The PDK used here is ASAP7 with modified .lib files: the timing, capacitance and power values were changed, while the .lef, .gds and wire RC files are unchanged. All results below are for the modified .lib, and differ from what the original PDK gives.

File: config.mk
export PLATFORM = asap7
export DESIGN_NAME = fetch_pc_sequencer
export DESIGN_NICKNAME = d
export VERILOG_FILES = /design/src/rtl/fetch_pkg.sv /design/src/rtl/pc_target_calc.sv /design/src/rtl/fetch_pc_sequencer.sv
export SDC_FILE = /design/constraint.sdc
export NUM_CORES = 1
export LEC_CHECK = 0
export BUFFER_PORTS_ARGS = -buffer_cell BUFx2_ASAP7_75t_R
export CAP_MARGIN = 40
export CORE_UTILIZATION = 57
export CORNER = TC
export DETAILED_ROUTE_END_ITERATION = 16
export PLACE_DENSITY = 0.87
export SETUP_SLACK_MARGIN = 30.0
export SLEW_MARGIN = 20
export SYNTH_ARGS = -nofsm -noshare
export SYNTH_HDL_FRONTEND = slang
export SYNTH_SLANG_ARGS = --single-unit
export TC_NLDM_LIB_FILES = /design/modified/asap7sc7p5t_AO_RVT_TT_nldm_211120.lib /design/modified/asap7sc7p5t_INVBUF_RVT_TT_nldm_220122.lib /design/modified/asap7sc7p5t_OA_RVT_TT_nldm_211120.lib /design/modified/asap7sc7p5t_SIMPLE_RVT_TT_nldm_211120.lib /design/modified/asap7sc7p5t_SEQ_RVT_TT_nldm_220123.lib
File: constraint.sdc
# times in ps, capacitances in fF
create_clock -name clk -period 440 [get_ports clk]
set_input_delay 44 -clock clk [delete_from_list [all_inputs] [get_ports clk]]
set_output_delay 44 -clock clk [all_outputs]
set_load 1 [all_outputs]
File: src/rtl/fetch_pkg.sv
// Shared types and constants for the fetch-stage PC sequencer.
package fetch_pkg;
    localparam int PC_W        = 32;
    localparam int INSTR_BYTES = 4;
    localparam logic [PC_W-1:0] DEFAULT_RESET_PC = 32'h0000_0000;

    typedef enum logic [1:0] {
        BOOT = 2'd0,
        RUN  = 2'd1,
        HOLD = 2'd2
    } fetch_state_e;
endpackage

File: src/rtl/pc_target_calc.sv
// Redirect target arithmetic: branch/JAL (PCE + imm*2) or JALR (ALU result, bit 0 cleared).
module pc_target_calc
    import fetch_pkg::*;
(
    input  logic [PC_W-1:0] PCE,
    input  logic [PC_W-1:0] ImmExtE,
    input  logic [PC_W-1:0] ALUResultE,
    input  logic            JalrE,
    output logic [PC_W-1:0] target_o,
    output logic            raw_bit1_o
);
    logic [PC_W-1:0] branch_target;
    logic [PC_W-1:0] jalr_target;
    logic [PC_W-1:0] raw_target;

    always_comb begin
        branch_target = PCE + (ImmExtE << 1);
        jalr_target   = ALUResultE & ~32'h1;
        raw_target    = JalrE ? jalr_target : branch_target;
        raw_bit1_o    = raw_target[1];
        // Fetch only supports word-aligned PCs, so bit 1 is dropped after flagging it.
        target_o      = raw_target & ~32'h2;
    end
endmodule

File: src/rtl/fetch_pc_sequencer.sv
// Fetch PC register with boot hold, stall/redirect arbitration, pending-redirect buffer
// and a saturating redirect counter.
module fetch_pc_sequencer
    import fetch_pkg::*;
#(
    parameter logic [31:0] RESET_PC    = DEFAULT_RESET_PC,
    parameter int          BOOT_CYCLES = 1,
    parameter int          CNT_W       = 16
) (
    input  logic             clk,
    input  logic             reset,
    input  logic             StallF,
    input  logic             PCSrcE,
    input  logic             JalrE,
    input  logic [31:0]      PCE,
    input  logic [31:0]      ImmExtE,
    input  logic [31:0]      ALUResultE,
    output logic [31:0]      PCF,
    output logic [31:0]      PCPlus4F,
    output logic             FlushD,
    output logic             FlushE,
    output logic             MisalignE,
    output logic [CNT_W-1:0] RedirectCount
);
    fetch_state_e      state_q, state_d;
    logic [PC_W-1:0]   pc_q, pc_d;
    logic [PC_W-1:0]   pend_q, pend_d;
    logic [3:0]        boot_cnt_q, boot_cnt_d;
    logic [CNT_W-1:0]  cnt_q, cnt_d;

    logic [PC_W-1:0]   target;
    logic              raw_bit1;
    logic              redirect;
    logic              count_en;

    pc_target_calc u_target (
        .PCE        (PCE),
        .ImmExtE    (ImmExtE),
        .ALUResultE (ALUResultE),
        .JalrE      (JalrE),
        .target_o   (target),
        .raw_bit1_o (raw_bit1)
    );

    assign redirect      = PCSrcE | JalrE;
    assign MisalignE     = redirect & raw_bit1;
    assign PCF           = pc_q;
    assign PCPlus4F      = pc_q + 32'(INSTR_BYTES);
    assign RedirectCount = cnt_q;

    always_comb begin
        state_d    = state_q;
        pc_d       = pc_q;
        pend_d     = pend_q;
        boot_cnt_d = boot_cnt_q;
        count_en   = 1'b0;
        FlushD     = 1'b0;
        FlushE     = 1'b0;

        case (state_q)
            BOOT: begin
                // Instruction memory is still warming up: keep IF/ID squashed.
                FlushD     = 1'b1;
                boot_cnt_d = boot_cnt_q + 4'd1;
                if (boot_cnt_q == 4'(BOOT_CYCLES - 1)) begin
                    state_d = RUN;
                end
            end
            RUN: begin
                if (redirect) begin
                    FlushD   = 1'b1;
                    FlushE   = 1'b1;
                    count_en = 1'b1;
                    if (StallF) begin
                        pend_d  = target;
                        state_d = HOLD;
                    end else begin
                        pc_d = target;
                    end
                end else if (!StallF) begin
                    pc_d = PCPlus4F;
                end
            end
            HOLD: begin
                if (redirect) begin
                    FlushD   = 1'b1;
                    FlushE   = 1'b1;
                    count_en = 1'b1;
                    pend_d   = target;
                end
                if (!StallF) begin
                    pc_d    = redirect ? target : pend_q;
                    state_d = RUN;
                end
            end
            default: begin
                state_d = BOOT;
            end
        endcase

        cnt_d = cnt_q;
        if (count_en && (cnt_q != {CNT_W{1'b1}})) begin
            cnt_d = cnt_q + CNT_W'(1);
        end
    end

    always_ff @(posedge clk) begin
        if (reset) begin
            state_q    <= BOOT;
            pc_q       <= RESET_PC;
            pend_q     <= '0;
            boot_cnt_q <= '0;
            cnt_q      <= '0;
        end else begin
            state_q    <= state_d;
            pc_q       <= pc_d;
            pend_q     <= pend_d;
            boot_cnt_q <= boot_cnt_d;
            cnt_q      <= cnt_d;
        end
    end
endmodule

File: asap7_excerpts/config.mk
# Excerpt of asap7/config.mk
# A value set with ?= is a default, which the design's own settings replace.
export DONT_USE_CELLS          = *x1p*_ASAP7* *xp*_ASAP7*
export DONT_USE_CELLS          += SDF* ICG*
export IO_PLACER_H             ?= M4
export IO_PLACER_V             ?= M5
export MIN_ROUTING_LAYER       ?= M2
export MIN_CLK_ROUTING_LAYER   ?= M4
export MAX_ROUTING_LAYER       ?= M7
File: asap7_excerpts/tech.lef
# Excerpt of asap7/lef/asap7_tech_1x_201209.lef
LAYER M1
  TYPE ROUTING ;
  DIRECTION VERTICAL ;
  PITCH 0.036 ;
  WIDTH 0.018 ;
END M1
LAYER M2
  TYPE ROUTING ;
  DIRECTION HORIZONTAL ;
  WIDTH 0.018 ;
  PITCH 0.045 0.036 ;
END M2
LAYER M3
  TYPE ROUTING ;
  DIRECTION VERTICAL ;
  PITCH 0.036 ;
  WIDTH 0.018 ;
END M3
LAYER M4
  TYPE ROUTING ;
  DIRECTION HORIZONTAL ;
  PITCH 0.048 ;
  WIDTH 0.024 ;
END M4
LAYER M5
  TYPE ROUTING ;
  DIRECTION VERTICAL ;
  PITCH 0.048 ;
  WIDTH 0.024 ;
END M5
LAYER M6
  TYPE ROUTING ;
  DIRECTION HORIZONTAL ;
  PITCH 0.064 ;
  WIDTH 0.032 ;
END M6
LAYER M7
  TYPE ROUTING ;
  DIRECTION VERTICAL ;
  PITCH 0.064 ;
  WIDTH 0.032 ;
  TYPE ROUTING ;
  DIRECTION VERTICAL ;
END M7
# Excerpt of asap7/lef/asap7sc7p5t_28_R_1x_220121a.lef
SITE asap7sc7p5t
  CLASS CORE ;
  SIZE 0.054 BY 0.270 ;
END asap7sc7p5t
File: asap7_excerpts/setRC.tcl
# Excerpt of asap7/setRC.tcl
# kohm/um and fF/um, for estimates until the routed wires are extracted.
set_layer_rc -layer M2 -resistance 4.62311E-02 -capacitance 1.84542E-01
set_layer_rc -layer M3 -resistance 3.63251E-02 -capacitance 1.53955E-01
set_layer_rc -layer M4 -resistance 2.03083E-02 -capacitance 1.89434E-01
set_layer_rc -layer M5 -resistance 1.93005E-02 -capacitance 1.71593E-01
set_layer_rc -layer M6 -resistance 1.18619E-02 -capacitance 1.76146E-01
set_layer_rc -layer M7 -resistance 1.25311E-02 -capacitance 1.47030E-01
set_wire_rc -signal -resistance 3.23151E-02 -capacitance 1.73323E-01
set_wire_rc -clock -resistance 5.13971E-02 -capacitance 1.44549E-01
File: asap7_excerpts/modified/cells.lib
/* modified .lib (not the original values) */
/* An excerpt, not the whole library; the values are the modified ones that the flow read. Cells:
   for some kinds of gate, the type with the most total area after synthesis of run 1. Some cells of
   the worst setup path after synthesis of run 1 are included. Delay tables are given for some arcs
   of that path, cut to the rows and columns near its slews and loads. Where several tables fit an
   arc's edges, the slowest sets its delay; tables that set no delay on this path are left out. The
   other tables are samples, cut to their first index points. All files have the units and
   conditions of the first. Everything else is left out. */
/* /design/modified/asap7sc7p5t_AO_RVT_TT_nldm_211120.lib (modified) */
library (asap7sc7p5t_AO_RVT_TT_nldm_211120) {
  delay_model : table_lookup;
  capacitive_load_unit (1,ff);
  leakage_power_unit : "1pW";
  time_unit : "1ps";
  voltage_unit : "1V";
  input_threshold_pct_fall : 50;
  input_threshold_pct_rise : 50;
  nom_voltage : 0.7;
  output_threshold_pct_fall : 50;
  output_threshold_pct_rise : 50;
  slew_lower_threshold_pct_fall : 10;
  slew_lower_threshold_pct_rise : 10;
  slew_upper_threshold_pct_fall : 90;
  slew_upper_threshold_pct_rise : 90;
  lu_table_template (delay_template_7x7_x1) {
    variable_1 : input_net_transition;
    variable_2 : total_output_net_capacitance;
  }
  cell (AO21x1_ASAP7_75t_R) {
    area : 0.08748;
    leakage_power () {
      value : 67.9465;
    }
    pin (Y) {
      direction : output;
      function : "(A1 * A2) + (B)";
      timing () {
        related_pin : "A1";
        timing_sense : positive_unate;
        timing_type : combinational;
        cell_fall (delay_template_7x7_x1) {
          index_1 ("5, 10, 20, 40");
          index_2 ("0.72, 1.44, 2.88");
          values ( \
            "13.004, 15.009, 18.4799", \
            "13.9712, 15.9787, 19.4561", \
            "16.122, 18.1218, 21.6012", \
            "19.7469, 21.8148, 25.3415" \
          );
        }
      }
    }
    pin (A1) {
      direction : input;
      capacitance : 0.66723;
      rise_capacitance : 0.66723;
      fall_capacitance : 0.656975;
    }
    pin (A2) {
      direction : input;
      capacitance : 0.684024;
      rise_capacitance : 0.684024;
      fall_capacitance : 0.683532;
    }
    pin (B) {
      direction : input;
      capacitance : 0.684884;
      rise_capacitance : 0.677412;
      fall_capacitance : 0.684884;
    }
  }
}
/* /design/modified/asap7sc7p5t_INVBUF_RVT_TT_nldm_220122.lib (modified) */
library (asap7sc7p5t_INVBUF_RVT_TT_nldm_211120) {
  lu_table_template (delay_template_7x7_x1) {
    variable_1 : input_net_transition;
    variable_2 : total_output_net_capacitance;
  }
  cell (BUFx2_ASAP7_75t_R) {
    area : 0.0729;
    leakage_power () {
      value : 122.783;
    }
    pin (Y) {
      direction : output;
      function : "A";
      timing () {
        related_pin : "A";
        timing_sense : positive_unate;
        timing_type : combinational;
        cell_fall (delay_template_7x7_x1) {
          index_1 ("10, 20, 40");
          index_2 ("1.44, 2.88");
          values ( \
            "14.108, 16.2573", \
            "16.684, 18.7734", \
            "21.1899, 23.3951" \
          );
        }
      }
    }
    pin (A) {
      direction : input;
      capacitance : 0.534279;
      rise_capacitance : 0.534279;
      fall_capacitance : 0.53423;
    }
  }
  cell (INVx1_ASAP7_75t_R) {
    area : 0.04374;
    leakage_power () {
      value : 35.2996;
    }
    pin (Y) {
      direction : output;
      function : "!A";
      timing () {
        related_pin : "A";
        timing_sense : negative_unate;
        timing_type : combinational;
        cell_rise (delay_template_7x7_x1) {
          index_1 ("5, 10");
          index_2 ("0.72, 1.44, 2.88");
          values ( \
            "7.39065, 10.5301, 16.6658", \
            "9.30832, 12.429, 18.5248" \
          );
        }
      }
    }
    pin (A) {
      direction : input;
      capacitance : 0.781109;
      rise_capacitance : 0.781109;
      fall_capacitance : 0.780755;
    }
  }
}
/* /design/modified/asap7sc7p5t_OA_RVT_TT_nldm_211120.lib (modified) */
library (asap7sc7p5t_OA_RVT_TT_nldm_211120) {
  lu_table_template (delay_template_7x7_x1) {
    variable_1 : input_net_transition;
    variable_2 : total_output_net_capacitance;
  }
  power_lut_template (power_template_7x7_x1) {
    variable_1 : input_transition_time;
    variable_2 : total_output_net_capacitance;
  }
  cell (OA211x2_ASAP7_75t_R) {
    area : 0.11664;
    leakage_power () {
      value : 101.405;
    }
    pin (Y) {
      direction : output;
      function : "(A1 * B * C) + (A2 * B * C)";
      timing () {
        related_pin : "B";
        timing_sense : positive_unate;
        timing_type : combinational;
        when : "(A1 * A2 * C)";
        cell_fall (delay_template_7x7_x1) {
          index_1 ("5, 10");
          index_2 ("1.44, 2.88");
          values ( \
            "41.4062, 46.1369", \
            "43.4658, 48.2362" \
          );
        }
      }
      internal_power () {
        related_pin : "C";
        when : "(!A1 * A2 * B)";
        rise_power (power_template_7x7_x1) {
          index_1 ("5, 10, 20");
          index_2 ("1.44, 2.88, 5.76");
          values ( \
            "0.147785, 0.15264, 0.158842", \
            "0.146237, 0.151201, 0.157829", \
            "0.145135, 0.149718, 0.155948" \
          );
        }
      }
    }
    pin (A1) {
      direction : input;
      capacitance : 0.429521;
      rise_capacitance : 0.425148;
      fall_capacitance : 0.429521;
    }
    pin (A2) {
      direction : input;
      capacitance : 0.454879;
      rise_capacitance : 0.454653;
      fall_capacitance : 0.454879;
    }
    pin (B) {
      direction : input;
      capacitance : 0.346555;
      rise_capacitance : 0.346555;
      fall_capacitance : 0.341043;
    }
    pin (C) {
      direction : input;
      capacitance : 0.35592;
      rise_capacitance : 0.35592;
      fall_capacitance : 0.348353;
    }
  }
}
/* /design/modified/asap7sc7p5t_SIMPLE_RVT_TT_nldm_211120.lib (modified) */
library (asap7sc7p5t_SIMPLE_RVT_TT_nldm_211120) {
  lu_table_template (delay_template_7x7_x1) {
    variable_1 : input_net_transition;
    variable_2 : total_output_net_capacitance;
  }
  power_lut_template (power_template_7x7_x1) {
    variable_1 : input_transition_time;
    variable_2 : total_output_net_capacitance;
  }
  cell (AND2x2_ASAP7_75t_R) {
    area : 0.08748;
    leakage_power () {
      value : 76.3909;
    }
    pin (Y) {
      direction : output;
      function : "(A * B)";
      timing () {
        related_pin : "A";
        timing_sense : positive_unate;
        timing_type : combinational;
        cell_rise (delay_template_7x7_x1) {
          index_1 ("5, 10");
          index_2 ("1.44, 2.88, 5.76");
          values ( \
            "15.3048, 18.127, 23.0304", \
            "16.2589, 19.0726, 23.9947" \
          );
        }
      }
      internal_power () {
        related_pin : "B";
        rise_power (power_template_7x7_x1) {
          index_1 ("5, 10, 20");
          index_2 ("1.44, 2.88");
          values ( \
            "0.10856, 0.113475", \
            "0.106463, 0.111324", \
            "0.102686, 0.105507" \
          );
        }
      }
    }
    pin (A) {
      direction : input;
      capacitance : 0.589658;
      rise_capacitance : 0.589658;
      fall_capacitance : 0.573526;
    }
    pin (B) {
      direction : input;
      capacitance : 0.642113;
      rise_capacitance : 0.64175;
      fall_capacitance : 0.642113;
    }
  }
  cell (MAJx2_ASAP7_75t_R) {
    area : 0.13122;
    leakage_power () {
      value : 147.481;
    }
    pin (Y) {
      direction : output;
      function : "(A * B) + (A * C) + (B * C)";
      timing () {
        related_pin : "A";
        timing_sense : positive_unate;
        timing_type : combinational;
        cell_rise (delay_template_7x7_x1) {
          index_1 ("5, 10");
          index_2 ("1.44, 2.88, 5.76");
          values ( \
            "21.3704, 25.1625, 31.6012", \
            "22.8251, 26.6096, 33.048" \
          );
        }
      }
    }
    pin (A) {
      direction : input;
      capacitance : 0.681285;
      rise_capacitance : 0.68087;
      fall_capacitance : 0.681285;
    }
    pin (B) {
      direction : input;
      capacitance : 1.28559;
      rise_capacitance : 1.2754;
      fall_capacitance : 1.28559;
    }
    pin (C) {
      direction : input;
      capacitance : 1.09327;
      rise_capacitance : 1.09327;
      fall_capacitance : 1.09232;
    }
  }
  cell (NAND2x1_ASAP7_75t_R) {
    area : 0.08748;
    leakage_power () {
      value : 54.7413;
    }
    pin (Y) {
      direction : output;
      function : "(!A) + (!B)";
      timing () {
        related_pin : "A";
        timing_sense : negative_unate;
        timing_type : combinational;
        cell_rise (delay_template_7x7_x1) {
          index_1 ("5, 10");
          index_2 ("0.72, 1.44");
          values ( \
            "7.99037, 10.2728", \
            "9.31123, 11.6686" \
          );
        }
      }
    }
    pin (A) {
      direction : input;
      capacitance : 0.940674;
      rise_capacitance : 0.940674;
      fall_capacitance : 0.906272;
    }
    pin (B) {
      direction : input;
      capacitance : 0.940814;
      rise_capacitance : 0.939401;
      fall_capacitance : 0.940814;
    }
  }
  cell (NOR2x1_ASAP7_75t_R) {
    area : 0.08748;
    leakage_power () {
      value : 46.7758;
    }
    pin (Y) {
      direction : output;
      function : "(!A * !B)";
      timing () {
        related_pin : "A";
        timing_sense : negative_unate;
        timing_type : combinational;
        cell_rise (delay_template_7x7_x1) {
          index_1 ("5, 10, 20");
          index_2 ("0.72, 1.44");
          values ( \
            "9.78094, 12.7377", \
            "11.3655, 14.3456", \
            "13.8814, 17.1975" \
          );
        }
      }
    }
    pin (A) {
      direction : input;
      capacitance : 0.921251;
      rise_capacitance : 0.886644;
      fall_capacitance : 0.921251;
    }
    pin (B) {
      direction : input;
      capacitance : 0.935806;
      rise_capacitance : 0.935806;
      fall_capacitance : 0.933533;
    }
  }
  cell (OR3x1_ASAP7_75t_R) {
    area : 0.08748;
    leakage_power () {
      value : 58.284;
    }
    pin (Y) {
      direction : output;
      function : "(A) + (B) + (C)";
      timing () {
        related_pin : "C";
        timing_sense : positive_unate;
        timing_type : combinational;
        cell_fall (delay_template_7x7_x1) {
          index_1 ("20, 40, 80");
          index_2 ("1.44, 2.88");
          values ( \
            "31.6264, 37.0187", \
            "35.0146, 40.4442", \
            "39.9602, 45.5784" \
          );
        }
      }
    }
    pin (A) {
      direction : input;
      capacitance : 0.751216;
      rise_capacitance : 0.751216;
      fall_capacitance : 0.748553;
    }
    pin (B) {
      direction : input;
      capacitance : 0.702389;
      rise_capacitance : 0.688014;
      fall_capacitance : 0.702389;
    }
    pin (C) {
      direction : input;
      capacitance : 0.702752;
      rise_capacitance : 0.687036;
      fall_capacitance : 0.702752;
    }
  }
  cell (XNOR2x1_ASAP7_75t_R) {
    area : 0.17496;
    pin (Y) {
      direction : output;
      function : "(A * B) + (!A * !B)";
      timing () {
        related_pin : "B";
        timing_sense : positive_unate;
        timing_type : combinational;
        when : "A";
        cell_fall (delay_template_7x7_x1) {
          index_1 ("5, 10, 20, 40");
          index_2 ("0.72, 1.44, 2.88, 5.76");
          values ( \
            "16.4832, 18.8104, 23.0378, 31.0416", \
            "18.2173, 20.517, 24.7528, 32.7643", \
            "21.5612, 23.8646, 28.089, 36.1092", \
            "27.071, 29.4168, 33.728, 41.7463" \
          );
        }
      }
    }
    pin (A) {
      direction : input;
      capacitance : 1.54995;
      rise_capacitance : 1.51609;
      fall_capacitance : 1.54995;
    }
    pin (B) {
      direction : input;
      capacitance : 1.54668;
      rise_capacitance : 1.53555;
      fall_capacitance : 1.54668;
    }
  }
  cell (XNOR2x2_ASAP7_75t_R) {
    area : 0.16038;
    leakage_power () {
      value : 172.672;
    }
    pin (Y) {
      direction : output;
      function : "(A * B) + (!A * !B)";
    }
    pin (A) {
      direction : input;
      capacitance : 0.992108;
      rise_capacitance : 0.987761;
      fall_capacitance : 0.992108;
    }
    pin (B) {
      direction : input;
      capacitance : 0.959155;
      rise_capacitance : 0.959155;
      fall_capacitance : 0.852485;
    }
  }
}
/* /design/modified/asap7sc7p5t_SEQ_RVT_TT_nldm_220123.lib (modified) */
library (asap7sc7p5t_SEQ_RVT_TT_nldm_220123) {
  lu_table_template (delay_template_7x7) {
    variable_1 : input_net_transition;
    variable_2 : total_output_net_capacitance;
  }
  power_lut_template (passive_power_template_7x1) {
    variable_1 : input_transition_time;
  }
  cell (DFFHQNx1_ASAP7_75t_R) {
    area : 0.2916;
    leakage_power () {
      value : 248.116;
    }
    pin (QN) {
      direction : output;
      function : "IQN";
      timing () {
        related_pin : "CLK";
        timing_sense : non_unate;
        timing_type : rising_edge;
        cell_fall (delay_template_7x7) {
          index_1 ("5, 10");
          index_2 ("1.44, 2.88, 5.76");
          values ( \
            "57.7172, 67.1972, 81.3632", \
            "59.6978, 69.1787, 83.3452" \
          );
        }
      }
    }
    pin (CLK) {
      direction : input;
      capacitance : 0.50322;
      rise_capacitance : 0.502935;
      fall_capacitance : 0.50322;
      internal_power () {
        when : "(!D * !QN)";
        fall_power (passive_power_template_7x1) {
          index_1 ("5, 10, 20");
          values ( \
            "0.355779, 0.353651, 0.349994" \
          );
        }
      }
    }
    pin (D) {
      direction : input;
      capacitance : 0.592351;
      rise_capacitance : 0.592351;
      fall_capacitance : 0.589048;
    }
    ff (IQN,IQNN) {
      clocked_on : "CLK";
      next_state : "!D";
    }
  }
}
# results with the modified .lib
Word-level counts from Yosys, hierarchy flattened

Index checks and enable logic that the tools add are counted.

Register bits after elaboration: 86
Latch bits: 0
Memory bits (writable): 0
Bits in read-only memories: 0
Input port bits: 101
Output and inout port bits: 83
Word-level logic and storage cells: 45
Memories kept: 0

$add $sub $neg: 4
Multipliers: 0
Div/mod/pow operators: 0
Order comparisons: 0
Equality and inequality tests: 8
Shifts and indexed selects: 0
Mux-type cells: 18
Bitwise logic cells: 2
Reduce and logical (&&, ||, !) cells: 8

Operators by type and width:

| kind                                                 | number |
|---|---|
| two-way mux 32 bit                                   | 8 |
| one-hot mux 32 bit (2 select lines)                  | 2 |
| adder 32 x 3 -> 32 bit (second input constant)       | 1 |
| adder 32 bit                                         | 1 |
| adder 16 x 1 -> 16 bit (second input constant)       | 1 |
| inequality test 16 bit (second input constant)       | 1 |
| inequality test 2 bit (second input constant)        | 5 |
| two-way mux 2 bit                                    | 4 |
| one-hot mux 2 bit (3 select lines)                   | 1 |
| AND reduction 3 bit                                  | 2 |
| adder 4 x 1 -> 4 bit (second input constant)         | 1 |
| zero test 4 bit                                      | 1 |
| AND reduction 4 bit                                  | 1 |
| equality test 2 x 1 -> 1 bit (second input constant) | 1 |
| equality test 2 bit (second input constant)          | 1 |
| zero test 2 bit                                      | 1 |
| two-way mux 1 bit                                    | 2 |
| one-hot mux 1 bit (2 select lines)                   | 1 |
| nonzero test 2 bit                                   | 1 |
| OR reduction 2 bit                                   | 1 |
| bitwise AND 1 bit                                    | 1 |
| logical AND 1 bit                                    | 1 |
| OR 1 bit                                             | 1 |

Depth between registers and ports, before layout

Gate-level depths: netlist of run 1.

Word-level depth: 5
Gate-level depth with buffers: 12
Depth with buffers taken out: 10

Cells and area by module

Synthesis of run 1 repeated with hierarchy kept, for this count alone.

Cells, all modules: 1037
Area total of the unflattened synthesis: 119.833 um2

By module, submodules not included:

| module             | instances | cells each | area each (um2) |
|---|---|---|---|
| fetch_pc_sequencer | 1         | 651        | 77.843 |
| pc_target_calc     | 1         | 386        | 41.990 |

Worst setup path before layout of run 1

Ideal clock, no wire load.

Kind: flip-flop to flip-flop
Start: register pc_q[2] (netlist: PCF[2])
End: register pc_q[29] (netlist: PCF[29])
Library setup time: 5.4 ps
Data arrival time: 425.1 ps
Data required time: 434.6 ps
Setup slack: 9.5 ps
Cell stages (with the launch flop): 10
Buffers on the path: 1
Cell sequence: DFFHQNx1 > OR4x2 > OR5x1 > OR5x1 > OR5x1 > OR3x1 > XNOR2x1 > AO21x1 > OA211x2 > BUFx2

Longest elaborated chain between the ends: 4

RTL lines:

| item                                | line                      | text |
|---|---|---|
| start, declared                     | fetch_pc_sequencer.sv:26  | `logic [PC_W-1:0] pc_q, pc_d;` |
| start signal, assigned              | fetch_pc_sequencer.sv:116 | `pc_q <= pc_d;` |
| adder 32 x 3 -> 32 bit              | fetch_pc_sequencer.sv:48  | `assign PCPlus4F = pc_q + 32'(INSTR_BYTES);` |
| via PCPlus4F[29]                    | fetch_pc_sequencer.sv:19  | `output logic [31:0] PCPlus4F,` |
| two-way mux 32 bit                  | fetch_pc_sequencer.sv:80  | `end else if (!StallF) begin` |
| two-way mux 32 bit                  | fetch_pc_sequencer.sv:70  | `if (redirect) begin` |
| one-hot mux 32 bit (2 select lines) | fetch_pc_sequencer.sv:60  | `case (state_q)` |

The timed path passes the listed nets, and every way through them passes these cells. The select of a mux whose other input is x is not followed.
A chain may end at the register's enable or synchronous reset.

Worst setup path after layout of run 1

Start: register pc_q[5] (netlist: PCF[5])
End: output PCPlus4F[29]

Longest elaborated chain between the ends: 1

RTL lines:

| item                   | line |
|---|---|
| adder 32 x 3 -> 32 bit | fetch_pc_sequencer.sv:48 |
| end, declared          | fetch_pc_sequencer.sv:19 |

Every way passes these cells.

The excerpt's cells in the synthesized netlist of run 1

Instances and area:

| cell                          | number | total area (um2) |
|---|---|---|
| DFFHQNx1                      | 86     | 25.078 |
| AND2x2                        | 87     | 7.611 |
| OA211x2                       | 60     | 6.998 |
| XNOR2x2                       | 36     | 5.774 |
| BUFx2                         | 75     | 5.468 |
| AO21x1                        | 60     | 5.249 |
| NAND2x1                       | 57     | 4.986 |
| OR3x1                         | 42     | 3.674 |
| INVx1                         | 73     | 3.193 |
| NOR2x1                        | 35     | 3.062 |
| MAJx2                         | 23     | 3.018 |
| XNOR2x1                       | 1      | 0.175 |
| types not in the excerpt (27) | 315    | 39.002 |
| all cells                     | 950    | 113.287 |

Cell delays on the worst setup path before layout of run 1

Ideal clock, no wire load.

Kind: flip-flop to flip-flop
Launch clock arrival: 0.0 ps

Arcs:

| cell     | timing arc | edge in and out | input slew (ps) | load capacitance (fF) | arc delay (ps) | output arrival (ps) |
|---|---|---|---|---|---|---|
| DFFHQNx1 | CLK -> QN  | rise -> fall    | 0.0             | 4.22                  | 71.8           | 71.8 |
| OR4x2    | A -> Y     | fall -> fall    | 49.5            | 5.35                  | 57.2           | 129.0 |
| OR5x1    | C -> Y     | fall -> fall    | 28.6            | 3.63                  | 57.1           | 186.1 |
| OR5x1    | D -> Y     | fall -> fall    | 33.4            | 3.39                  | 58.4           | 244.5 |
| OR5x1    | D -> Y     | fall -> fall    | 31.7            | 2.39                  | 53.9           | 298.4 |
| OR3x1    | C -> Y     | fall -> fall    | 25.8            | 2.12                  | 35.2           | 333.5 |
| XNOR2x1  | B -> Y     | fall -> fall    | 19.8            | 1.66                  | 24.4           | 358.0 |
| AO21x1   | A1 -> Y    | fall -> fall    | 17.8            | 0.34                  | 14.6           | 372.6 |
| OA211x2  | B -> Y     | fall -> fall    | 5.0             | 0.53                  | 38.4           | 411.0 |
| BUFx2    | A -> Y     | fall -> fall    | 14.7            | 0.59                  | 14.1           | 425.1 |

Data arrival time: 425.1 ps
Data required time: 434.6 ps
Setup slack: 9.5 ps

# results with the modified .lib
==> impl_metrics.csv, run 1 <==
group,metric,value,unit
route,vias_per_cell,7.72,
placed_design,port_buffers,181,
sta,worst_pin_slew,186,ps
critical_path,max_incr_delay_on_cp,65,ps
min_path,min-delay-path-class,"in -> reg",
critical_path,rrSetupSlack,66,ps
cts,clkSinkCount,86,
route,m2_routed_wirelength_after_detailed_routing,961,um
job,max-cap-violations,0,
finish,antennaDiodeCount,0,
critical_path,critPathLaunch,"PCF[5]",
critical_path,timing.rr.end,"PCF[31]",
route,vias,9305,
pwr,cellPowerDensity,5030,nW/um^2
critical_path,kind_of_end_point_of_the_critical_path,"output port",
synthesis,synthDominantCellAreaShare,0.221,
grt,grt_first_pass_wirelength,4130,um
synthesis,async_reset_ff_frac,0,
critical_path,crit_type,"reg -> out",
critical_path,path_delay_family,"simple AND/OR/NAND/NOR gates",
route,routed_wire_length_per_instance,2.16,um
synthesis,combined_area_of_all_synthesized_cells,113,um^2
finish,area_added_between_synthesis_and_finish,13.4,%
route,drt-pass1-iter-count,4,
sta,timing.final.crit_share,0.926,
route,m3WireLength,1220,um
pwr,power_leakage,0.0855,uW
finish,post-route-cell-area,129,um^2
run_status,outcome,"finished, final reports clean",
cts,clkLatencyLatePin,45,ps
synthesis,sequential_cell_area_fraction_in_the_yosys_report,0.221,
finish,drive_above_1_share,0.520,
synthesis,syn-instance-count,950,
critical_path,crit_path_capture,"PCPlus4F[29]",
pwr,ir_worst_vdd,0.00169,V
synthesis,synthesis.yosys.warnings,1,
grt,grt-ovfl-total,0,
grt,grt_start_max_net_pins,60,
route,routed-wl-m4,327,um
finish,nNetsFinal,1200,
cts,clk_pin_slew_worst_paths,19,ps
synthesis,syn_avg_cell_area,0.119,um^2
cts,tritoncts.num_buffers,9,
critical_path,data_required_critical_path,396,ps
sta,period_minus_slack,408,ps
cts,cts-root-to-sink-buffers,2,
finish,multi_input_comb_area,79.5,um^2
synthesis,share_of_synthesized_cell_area_in_and_or_nand_and_nor_gates,0.271,
synthesis,post-synth-top-area-cell,"DFFHQNx1_ASAP7_75t_R",
route,drt_first_iter_violations,215,
sta,grt_setup_unrepaired,"yes",
floorplan,std_cell_rows,51,
grt,grt_usage,0.120,
floorplan,core_region_area,193,um^2
critical_path,critical_path.startpoint_type,"flip-flop",
floorplan,die_x,16.1,um
placed_design,gp_routability_congestion,0.588,
critical_path,critPathSlowestCell,"DFFHQNx1_ASAP7_75t_R",
critical_path,critical_path.n_buffers_inverters,1,
cts,cts_tree,"done",
sta,setup_viol,0,
floorplan,die_h,16.1,um
placed_design,dp.final_hpwl,2090,um
cts,cts.htree.levels,3,
synthesis,synth.lib_cells_used.distinct,39,
synthesis,synth_compound_gate_area_share,0.302,
sta,max_clock_freq,2.45,GHz
placed_design,total_cell_area_at_the_placement_stage,126,um^2
cts,clockRootBuffer,"BUFx4_ASAP7_75t_R",
synthesis,synth_comb_area_leader,"compound AO/OA/AOI/OAI gates",
floorplan,initial_utilization,0.586,
synthesis,synth-xor-area-share,0.101,
critical_path,critical_path_arrival,364,ps
sta,maxSlewViolCount,0,
critical_path,crit_path_cells,"OR4x2, OR5x1, OR5x1, OR5x1, OR3x1, XNOR2x1, BUFx3",
synthesis,synth_flop_cell,"DFFHQNx1_ASAP7_75t_R",
sta,report.final.hold_viol_count,0,
finish,register_cell_area_after_layout,25.1,um^2
sta,timing.setup.tns,0,ps
route,drc_errors,0,
synthesis,syn_nets,1052,
critical_path,cp_common_cell,"OR5x1_ASAP7_75t_R",
critical_path,worstRegToRegCells,9,
route,finalWirelength,2600,um
critical_path,critical_path_cell_count,7,
floorplan,die_area,259,um^2
sta,timing.clock.skew,3.39,ps
grt,vias_in_the_first_global_route,8726,
synthesis,yosys-top-cells-area,"DFFHQNx1_ASAP7_75t_R (22%), AND2x2_ASAP7_75t_R (6.7%), OA211x2_ASAP7_75t_R (6.2%), XNOR2x2_ASAP7_75t_R (5.1%), BUFx2_ASAP7_75t_R (4.8%)",
floorplan,io-pin-count,184,
synthesis,postSynthRegisterBits,86,
critical_path,crit_path_max_fanout,2,
critical_path,rr_startpoint,"PCF[5]",
finish,fillCellCount,1044,
route,antenna_violating_nets_left,0,
synthesis,synthAdderAreaFrac,0.0284,
sta,slew_headroom,0.420,
flip-flops by register name, indices dropped and copies added, names as in the netlist:
register	count
pend_q	32
state_q	2
PCF	32
RedirectCount	16
boot_cnt_q	4
worst min-delay path by stage:
stage	from	end	slack, ps	cells past startpoint
2_1_floorplan	pend_q[10]	pend_q[10]	56	1
3_3_place_gp	pend_q[10]	pend_q[10]	58	1
3_5_place_dp	pend_q[14]	pend_q[14]	58	1
4_1_cts	StallF	PCF[1]	25	3
5_1_grt	StallF	PCF[1]	27	3
6_report	StallF	PCF[1]	25	3
repair_timing:
action	4_1_cts	5_1_grt
setup buffers	10	0
hold buffers	0	0
setup endpoints to repair	4	4
pin swaps	6	3
gates resized for setup	2	0
logic make-up after synthesis:
| kind of cell | count (synthesis) |
|---|---|
| fa+ha+maj | 24 |
| simple gates | 336 |
| xor+xnor | 71 |
| buf+inv | 148 |
| flops | 86 |
| compound gates | 285 |
cell type report:
cell class              count  area share
multi-input cells         716       0.619
repair buffers            212       0.124
flip-flops and latches     86       0.195
clock buffers              11      0.0111
inverters                  73      0.0250
clock inverters             5     0.00272
well taps                 102      0.0231
placed cells by master (no fill, tap or decap), types with 6 or more instances in the layout:
cell and n:
NOR3x1_ASAP7_75t_R 6, NOR2x1_ASAP7_75t_R 35, XOR2x2_ASAP7_75t_R 34, BUFx4_ASAP7_75t_R 9
AO22x1_ASAP7_75t_R 12, NAND2x1_ASAP7_75t_R 57, DFFHQNx1_ASAP7_75t_R 86, AO31x2_ASAP7_75t_R 7
AO21x1_ASAP7_75t_R 60, OR5x1_ASAP7_75t_R 7, AND3x1_ASAP7_75t_R 38, MAJx2_ASAP7_75t_R 23
AOI21x1_ASAP7_75t_R 14, OR4x1_ASAP7_75t_R 11, OAI21x1_ASAP7_75t_R 23, OR3x1_ASAP7_75t_R 42
INVx1_ASAP7_75t_R 72, OA211x2_ASAP7_75t_R 60, OA21x2_ASAP7_75t_R 50, AND2x2_ASAP7_75t_R 87
AND4x1_ASAP7_75t_R 11, BUFx3_ASAP7_75t_R 33, AO32x1_ASAP7_75t_R 8, BUFx2_ASAP7_75t_R 180
AO221x1_ASAP7_75t_R 20, AOI211x1_ASAP7_75t_R 18, XNOR2x2_ASAP7_75t_R 36, OR2x2_ASAP7_75t_R 36
layer usage:
| metal | global-route usage | up-vias | share of wire |
|---|---|---|---|
| M7 | 0 | - | 0 |
| M1 | - | 3640 | - |
| M2 | 0.281 | 4899 | 0.37 |
| M3 | 0.236 | 664 | 0.47 |
| M5 | 0.0308 | 0 | 0.036 |
| M6 | 0 | 0 | 0 |
| M4 | 0.0369 | 102 | 0.13 |
where the power goes:
part | internal [uW] | switching [uW] | total (uW) | leakage (uW)
sequential | 171 | 24.6 | 196 | 0.0206
combinational | 131 | 186 | 317 | 0.0629
clock | 46.7 | 87.0 | 134 | 0.00192
cell usage after synthesis (6+ instances only):
cell                   n
AND4x1_ASAP7_75t_R    11
AOI211x1_ASAP7_75t_R  18
OAI21x1_ASAP7_75t_R   23
MAJx2_ASAP7_75t_R     23
AO221x1_ASAP7_75t_R   20
AOI21x1_ASAP7_75t_R   14
OR5x1_ASAP7_75t_R      7
AO31x2_ASAP7_75t_R     7
NAND2x1_ASAP7_75t_R   57
OA211x2_ASAP7_75t_R   60
DFFHQNx1_ASAP7_75t_R  86
AND3x1_ASAP7_75t_R    38
OR4x1_ASAP7_75t_R     11
XOR2x2_ASAP7_75t_R    34
XNOR2x2_ASAP7_75t_R   36
NOR3x1_ASAP7_75t_R     6
NOR2x1_ASAP7_75t_R    35
INVx1_ASAP7_75t_R     73
AO32x1_ASAP7_75t_R     8
OR2x2_ASAP7_75t_R     36
BUFx2_ASAP7_75t_R     75
AND2x2_ASAP7_75t_R    87
AO21x1_ASAP7_75t_R    60
AO22x1_ASAP7_75t_R    12
OR3x1_ASAP7_75t_R     42
OA21x2_ASAP7_75t_R    50
worst min-delay path: cells and delay by family:
family,cells,cell delay (ps)
AOI/OAI and AO/OA,1,6
and+or+nand+nor,1,20
buffers and inverters,1,16
metrics by stage:
stage | hold WS, ps | cells | util | worst slack, ps | power (uW)
after floorplan | 56.0 | 950 | - | 20.8 | 443
after global placement | 57.7 | 1179 | 0.651 | 43.3 | 509
after detailed placement | 57.6 | 1179 | 0.651 | 41.3 | 513
after CTS | 24.8 | 1205 | 0.665 | 17.5 | 646
after global routing | 26.6 | 1205 | 0.665 | 23.5 | 670
final | 25.5 | 1205 | 0.665 | 32.3 | 646
No activity file was read; power rests on OpenSTA's default activity.
==> run 2, diff against run 1 <==
--- a/config.mk
+++ b/config.mk
@@ -7,11 +7,10 @@
 export LEC_CHECK = 0
 export BUFFER_PORTS_ARGS = -buffer_cell BUFx2_ASAP7_75t_R
 export CAP_MARGIN = 40
-export CORE_UTILIZATION = 57
+export CORE_UTILIZATION = 30
 export CORNER = TC
 export DETAILED_ROUTE_END_ITERATION = 16
-export PLACE_DENSITY = 0.87
-export SETUP_SLACK_MARGIN = 30.0
+export PLACE_DENSITY = 0.55
 export SLEW_MARGIN = 20
 export SYNTH_ARGS = -nofsm -noshare
 export SYNTH_HDL_FRONTEND = slang
# results with the modified .lib
==> run 2 against run 1 <==
Sequential power is essentially flat. Non-clock buffer count grew 6. Combinational power grew 2%. Clock-buffer cell count is the same. Highest routed layer unchanged. Critical path depth is the same. Sequential share of layout area shrank 0.28 points. Final area grew 1.4%. Via count shrank 0.13%. Core utilization shrank 31 points. Hold slack gained 0.69 ps. First-iteration DRC count shrank 7.9%.
==> impl_metrics.csv, run 2 (same netlist as run 1, synthesis figures left out) <==
group,metric,value,unit
sta,timing.setup.tns,0,ps
cts,clkSinkCount,86,
finish,drive_above_1_share,0.523,
floorplan,die_area,459,um^2
finish,most_frequent_standard_cell_in_the_layout_excluding_fill_and_tap_cells,"BUFx2_ASAP7_75t_R",
floorplan,io-pin-count,184,
critical_path,kind_of_end_point_of_the_critical_path,"output port",
sta,timing.final.crit_share,0.986,
critical_path,critPathSlowestCell,"DFFHQNx1_ASAP7_75t_R",
job,max-cap-violations,0,
min_path,min-delay-path-class,"in -> reg",
pwr,power.share.switching,0.468,
grt,grt_start_max_net_pins,34,
sta,period_minus_slack,434,ps
pwr,power_leakage,0.0865,uW
floorplan,die_h,21.4,um
critical_path,crit_type,"reg -> out",
sta,maxSlewViolCount,0,
pwr,ir_worst_vdd,0.00187,V
critical_path,cp_common_cell,"OR5x1_ASAP7_75t_R",
finish,fillCellCount,1915,
finish,area_added_between_synthesis_and_finish,15.1,%
cts,tritoncts.num_buffers,9,
floorplan,die_x,21.4,um
route,finalWirelength,3110,um
critical_path,critical_path.startpoint_type,"flip-flop",
cts,clk_pin_slew_worst_paths,21,ps
finish,utilization,0.351,
sta,report.final.hold_viol_count,0,
finish,nNetsFinal,1206,
pwr,portion_of_total_power_attributed_to_sequential_cells,0.293,
finish,antennaDiodeCount,0,
critical_path,critical_path.n_buffers_inverters,1,
finish,stdcell_count,1251,
grt,grt-ovfl-total,0,
floorplan,std_cell_rows,71,
cts,cts.htree.levels,3,
route,drt-pass1-iter-count,4,
grt,vias_in_the_first_global_route,8627,
sta,max_clock_freq,2.31,GHz
route,antenna_violating_nets_left,0,
sta,timing.clock.skew,4.77,ps
route,drt_first_iter_violations,198,
critical_path,crit_path_max_fanout,3,
placed_design,dpl.cell_count,1226,
placed_design,gp_routability_congestion,0.569,
route,vias_per_cell,7.43,
finish,multi_input_comb_area,79.5,um^2
cts,post_cts_hold_fix_bufs,0,
cts,cts-root-to-sink-buffers,2,
finish,register_cell_area_after_layout,25.1,um^2
cts,cts_tree,"done",
critical_path,max_incr_delay_on_cp,64,ps
finish,most-common-layout-cells,"BUFx2_ASAP7_75t_R (180), AND2x2_ASAP7_75t_R (87), DFFHQNx1_ASAP7_75t_R (86)",
sta,setup_viol,0,
sta,grt_setup_unrepaired,"yes",
sta,worst_pin_slew,128,ps
pwr,power_report.internal_total,352,uW
pwr,total_switching_power,310,uW
floorplan,core_region_area,372,um^2
pwr,combPwrFrac,0.489,
critical_path,crit_path_cells,"OR4x2, OR5x1, OR5x1, OR5x1, OR3x1, XNOR2x1, BUFx3",
grt,grt_first_pass_wirelength,4640,um
grt,grt_usage,0.0802,
critical_path,data_required_critical_path,396,ps
run_status,outcome,"finished, final reports clean",
route,vias,9293,
placed_design,dp.final_hpwl,2510,um
pwr,total_power,662,uW
route,routed_wire_length_per_instance,2.48,um
pwr,clockPowerShare,0.218,
cts,clockRootBuffer,"BUFx4_ASAP7_75t_R",
cts,clkLatencyLatePin,47,ps
sta,slew_headroom,0.599,
route,drc_errors,0,
critical_path,path_delay_family,"simple AND/OR/NAND/NOR gates",
pwr,cellPowerDensity,5080,nW/um^2
floorplan,initial_utilization,0.305,
critical_path,critical_path_arrival,390,ps
placed_design,port_buffers,181,
run 2: changes by cell type in the layout (fill, tap and decap cells not counted), sizes merged:
cell / previous run / this run
BUF: 223 / 229
run 2: power by group through the flow:
stage / combinational (uW) / clock [uW] / sequential, uW
2_1_floorplan: 245 / 0 / 198
3_3_place_gp: 322 / 0 / 200
3_5_place_dp: 323 / 0 / 200
4_1_cts: 326 / 147 / 194
5_1_grt: 342 / 153 / 196
6_report: 324 / 144 / 194
run 2: stage by stage:
step | worst slack, ps | hold slack [ps] | cell area (um^2)
after floorplan | 9.53 | 56.0 | 113
after global placement | 30.4 | 57.9 | 128
after detailed placement | 29.0 | 57.8 | 128
after CTS | 0.942 | 22.4 | 130
after global routing | -5.52 | 22.1 | 130
final | 6.18 | 26.2 | 130
run 2: worst reg2reg max path, stage by stage, from the launching register on:
cell and delay [ps]:
DFFHQNx1_ASAP7_75t_R 64, OR4x2_ASAP7_75t_R 46, OR5x1_ASAP7_75t_R 49, OR5x1_ASAP7_75t_R 56
OR5x1_ASAP7_75t_R 55, OR3x1_ASAP7_75t_R 35, XNOR2x1_ASAP7_75t_R 25, AO21x1_ASAP7_75t_R 15
OA211x2_ASAP7_75t_R 39
run 2: final timing paths:
| kind | start | to | slack, ps | depth (start not counted) |
|---|---|---|---|---|
| worst min-delay path | StallF | PCF[1] | 26 | 3 |
| worst min register to register | pend_q[12] | pend_q[12] | 58 | 1 |
| worst max-delay path | PCF[4] | PCPlus4F[29] | 6 | 7 |
| worst max register to register | PCF[4] | PCF[29] | 51 | 8 |
run 2: repair_timing:
action,in CTS,in global routing
setup buffers,6,3
pin swaps,2,3
gates resized for setup,0,1
endpoints found under the setup margin,2,2
run 2: layout make-up:
cell class	instances	share of cell area
clock buffer	11	0.0113
clock inverter	5	0.00324
inverter	73	0.0246
multi-input combinational	716	0.610
sequential	86	0.192
tap	142	0.0318
timing repair buffer	218	0.127
run 2: per-layer routing:
| layer | global-route usage | part of all wire | routed length (um) |
|---|---|---|---|
| M2 | 0.181 | 0.41 | 1270 |
| M3 | 0.163 | 0.48 | 1490 |
| M4 | 0.0261 | 0.079 | 246 |
| M5 | 0.0187 | 0.032 | 100 |
| M6 | 0 | 0 | 0 |
| M7 | 0 | 0 | 0 |
==> run 3, diff against run 2 <==
==> constraint.sdc (replaced) <==
# times in ps, capacitances in fF
create_clock -name clk -period 460 [get_ports clk]
set_input_delay 46 -clock clk [delete_from_list [all_inputs] [get_ports clk]]
set_output_delay 46 -clock clk [all_outputs]
set_load 1 [all_outputs]
# results with the modified .lib
==> run 3 against run 2 <==
Cell count is 0.80% lower. Core utilization fell by 0.26 points. Non-clock buffer count down 10. Register-to-register slack gained 10 ps. Final area shrank 0.74%. Die area stayed put. Sequential power decreased by 4%. Hold slack gained 1.1 ps. Critical path depth unchanged. Setup slack gained 9.3 ps. Clock power down 13%. Critical path type unchanged. Critical endpoint unchanged. Highest routed layer unchanged.
==> impl_metrics.csv, run 3 (same netlist as run 1, synthesis figures left out) <==
group,metric,value,unit
critical_path,crit_type,"reg -> out",
pwr,clockPowerShare,0.204,
cts,cts.htree.levels,3,
pwr,power_report.internal_total,335,uW
critical_path,data_required_critical_path,414,ps
finish,antennaDiodeCount,0,
route,drt_first_iter_violations,193,
grt,grt-ovfl-total,0,
route,drt-pass1-iter-count,5,
finish,most_frequent_standard_cell_in_the_layout_excluding_fill_and_tap_cells,"BUFx2_ASAP7_75t_R",
floorplan,die_h,21.4,um
route,vias_per_cell,7.38,
placed_design,placement.setup.worst_slack,41.3,ps
floorplan,std_cell_rows,71,
finish,nNetsFinal,1196,
critical_path,critical_path.startpoint_type,"flip-flop",
cts,clockRootBuffer,"BUFx4_ASAP7_75t_R",
cts,cts_tree,"done",
cts,tritoncts.num_buffers,9,
floorplan,initial_utilization,0.305,
placed_design,gp_routability_congestion,0.557,
critical_path,crit_path_max_fanout,4,
finish,area_added_between_synthesis_and_finish,14.2,%
critical_path,rrSetupSlack,61,ps
critical_path,kind_of_end_point_of_the_critical_path,"output port",
run_status,outcome,"finished, final reports clean",
placed_design,port_buffers,181,
pwr,ir_worst_vdd,0.00185,V
finish,most-common-layout-cells,"BUFx2_ASAP7_75t_R (184), AND2x2_ASAP7_75t_R (87), DFFHQNx1_ASAP7_75t_R (86)",
pwr,portion_of_total_power_attributed_to_sequential_cells,0.301,
pwr,power_leakage,0.0850,uW
route,antenna_violating_nets_left,0,
job,max-cap-violations,0,
sta,report.final.hold_viol_count,0,
sta,worst_pin_slew,167,ps
cts,cts-root-to-sink-buffers,2,
pwr,cellPowerDensity,4790,nW/um^2
sta,setup_slack,15.5,ps
sta,timing.clock.skew,2.81,ps
route,vias,9154,
sta,timing.final.crit_share,0.966,
route,drc_errors,0,
finish,fillCellCount,1909,
route,routed_wire_length_per_instance,2.47,um
finish,drive_above_1_share,0.519,
sta,slew_headroom,0.478,
sta,max_clock_freq,2.25,GHz
placed_design,dp.final_hpwl,2480,um
sta,grt_setup_unrepaired,"no",
floorplan,core_region_area,372,um^2
cts,post_cts_resized,0,
sta,timing.setup.tns,0,ps
pwr,total_power,620,uW
cts,clkLatencyLatePin,45,ps
sta,maxSlewViolCount,0,
floorplan,io-pin-count,184,
sta,setup_viol,0,
sta,worst_case_hold_slack,27.3,ps
critical_path,critical_path_arrival,399,ps
grt,grt_start_max_net_pins,54,
min_path,min-delay-path-class,"in -> reg",
floorplan,die_area,459,um^2
sta,period_minus_slack,445,ps
pwr,combPwrFrac,0.495,
pwr,power.share.switching,0.460,
grt,grt_usage,0.0794,
pwr,total_switching_power,285,uW
cts,clk_pin_slew_worst_paths,19,ps
route,finalWirelength,3070,um
floorplan,die_x,21.4,um
cts,clkSinkCount,86,
grt,vias_in_the_first_global_route,8482,
grt,grt_first_pass_wirelength,4570,um
## run 3: changes by cell type in the layout (fill, tap and decap cells not counted), sizes merged
cell / previous run / this run
INV: 78 / 76
BUF: 229 / 221
## run 3: repair_timing
action | in CTS | in global routing
setup buffers | 2 | 4
setup endpoints to repair | 2 | 1
pin swaps | 1 | 0
hold buffers | 0 | 0
cloned | 0 | 0
## run 3: through the flow
| stage | cell area (um^2) | instances | utilization |
|---|---|---|---|
| finish | 129 | 1241 | 0.348 |
| CTS | 129 | 1237 | 0.347 |
| global route | 129 | 1241 | 0.348 |
| detailed placement | 127 | 1219 | 0.342 |
| floorplan | 113 | 950 | - |
| global placement | 127 | 1219 | 0.342 |
## run 3: power by group through the flow
stage	registers [uW]	logic, uW	clock network, uW
6_report	187	307	126
5_1_grt	188	325	135
4_1_cts	187	307	129
3_5_place_dp	193	306	0
3_3_place_gp	193	305	0
2_1_floorplan	190	234	0
## run 3: cell type report
type,count,area [um^2],share of cell area
Multi-Input combinational cell,716,79.5,0.615
Clock buffer,13,1.57,0.0122
Clock inverter,3,0.190,0.00146
Tap cell,142,4.14,0.0320
Timing Repair Buffer,208,15.7,0.121
Inverter,73,3.21,0.0248
Sequential cell,86,25.1,0.194
## run 3: metal layers
| layer | wire (um) | vias to the layer above | part of all wire | track usage |
|---|---|---|---|---|
| M7 | 0 | - | 0 | 0 |
| M6 | 0 | 0 | 0 | 0 |
| M5 | 117 | 0 | 0.038 | 0.0214 |
| M4 | 242 | 118 | 0.079 | 0.0260 |
| M3 | 1460 | 422 | 0.48 | 0.159 |
| M2 | 1250 | 4982 | 0.41 | 0.180 |
| M1 | - | 3632 | - | - |
## run 3: worst max-delay path, cell delays in order (launching register included)
cell	delay (ps)
DFFHQNx1_ASAP7_75t_R	64
OR4x1_ASAP7_75t_R	49
OR5x1_ASAP7_75t_R	53
OR5x1_ASAP7_75t_R	54
OR5x1_ASAP7_75t_R	54
OR3x1_ASAP7_75t_R	36
XNOR2x1_ASAP7_75t_R	25
BUFx2_ASAP7_75t_R	16
## run 3: final timing paths
path,startpoint,end,cells past startpoint
hold / removal,StallF,PCF[1],3
setup / recovery,PCF[9],PCPlus4F[29],7
hold reg to reg,pend_q[14],pend_q[14],1
setup reg to reg,PCF[9],PCF[29],8
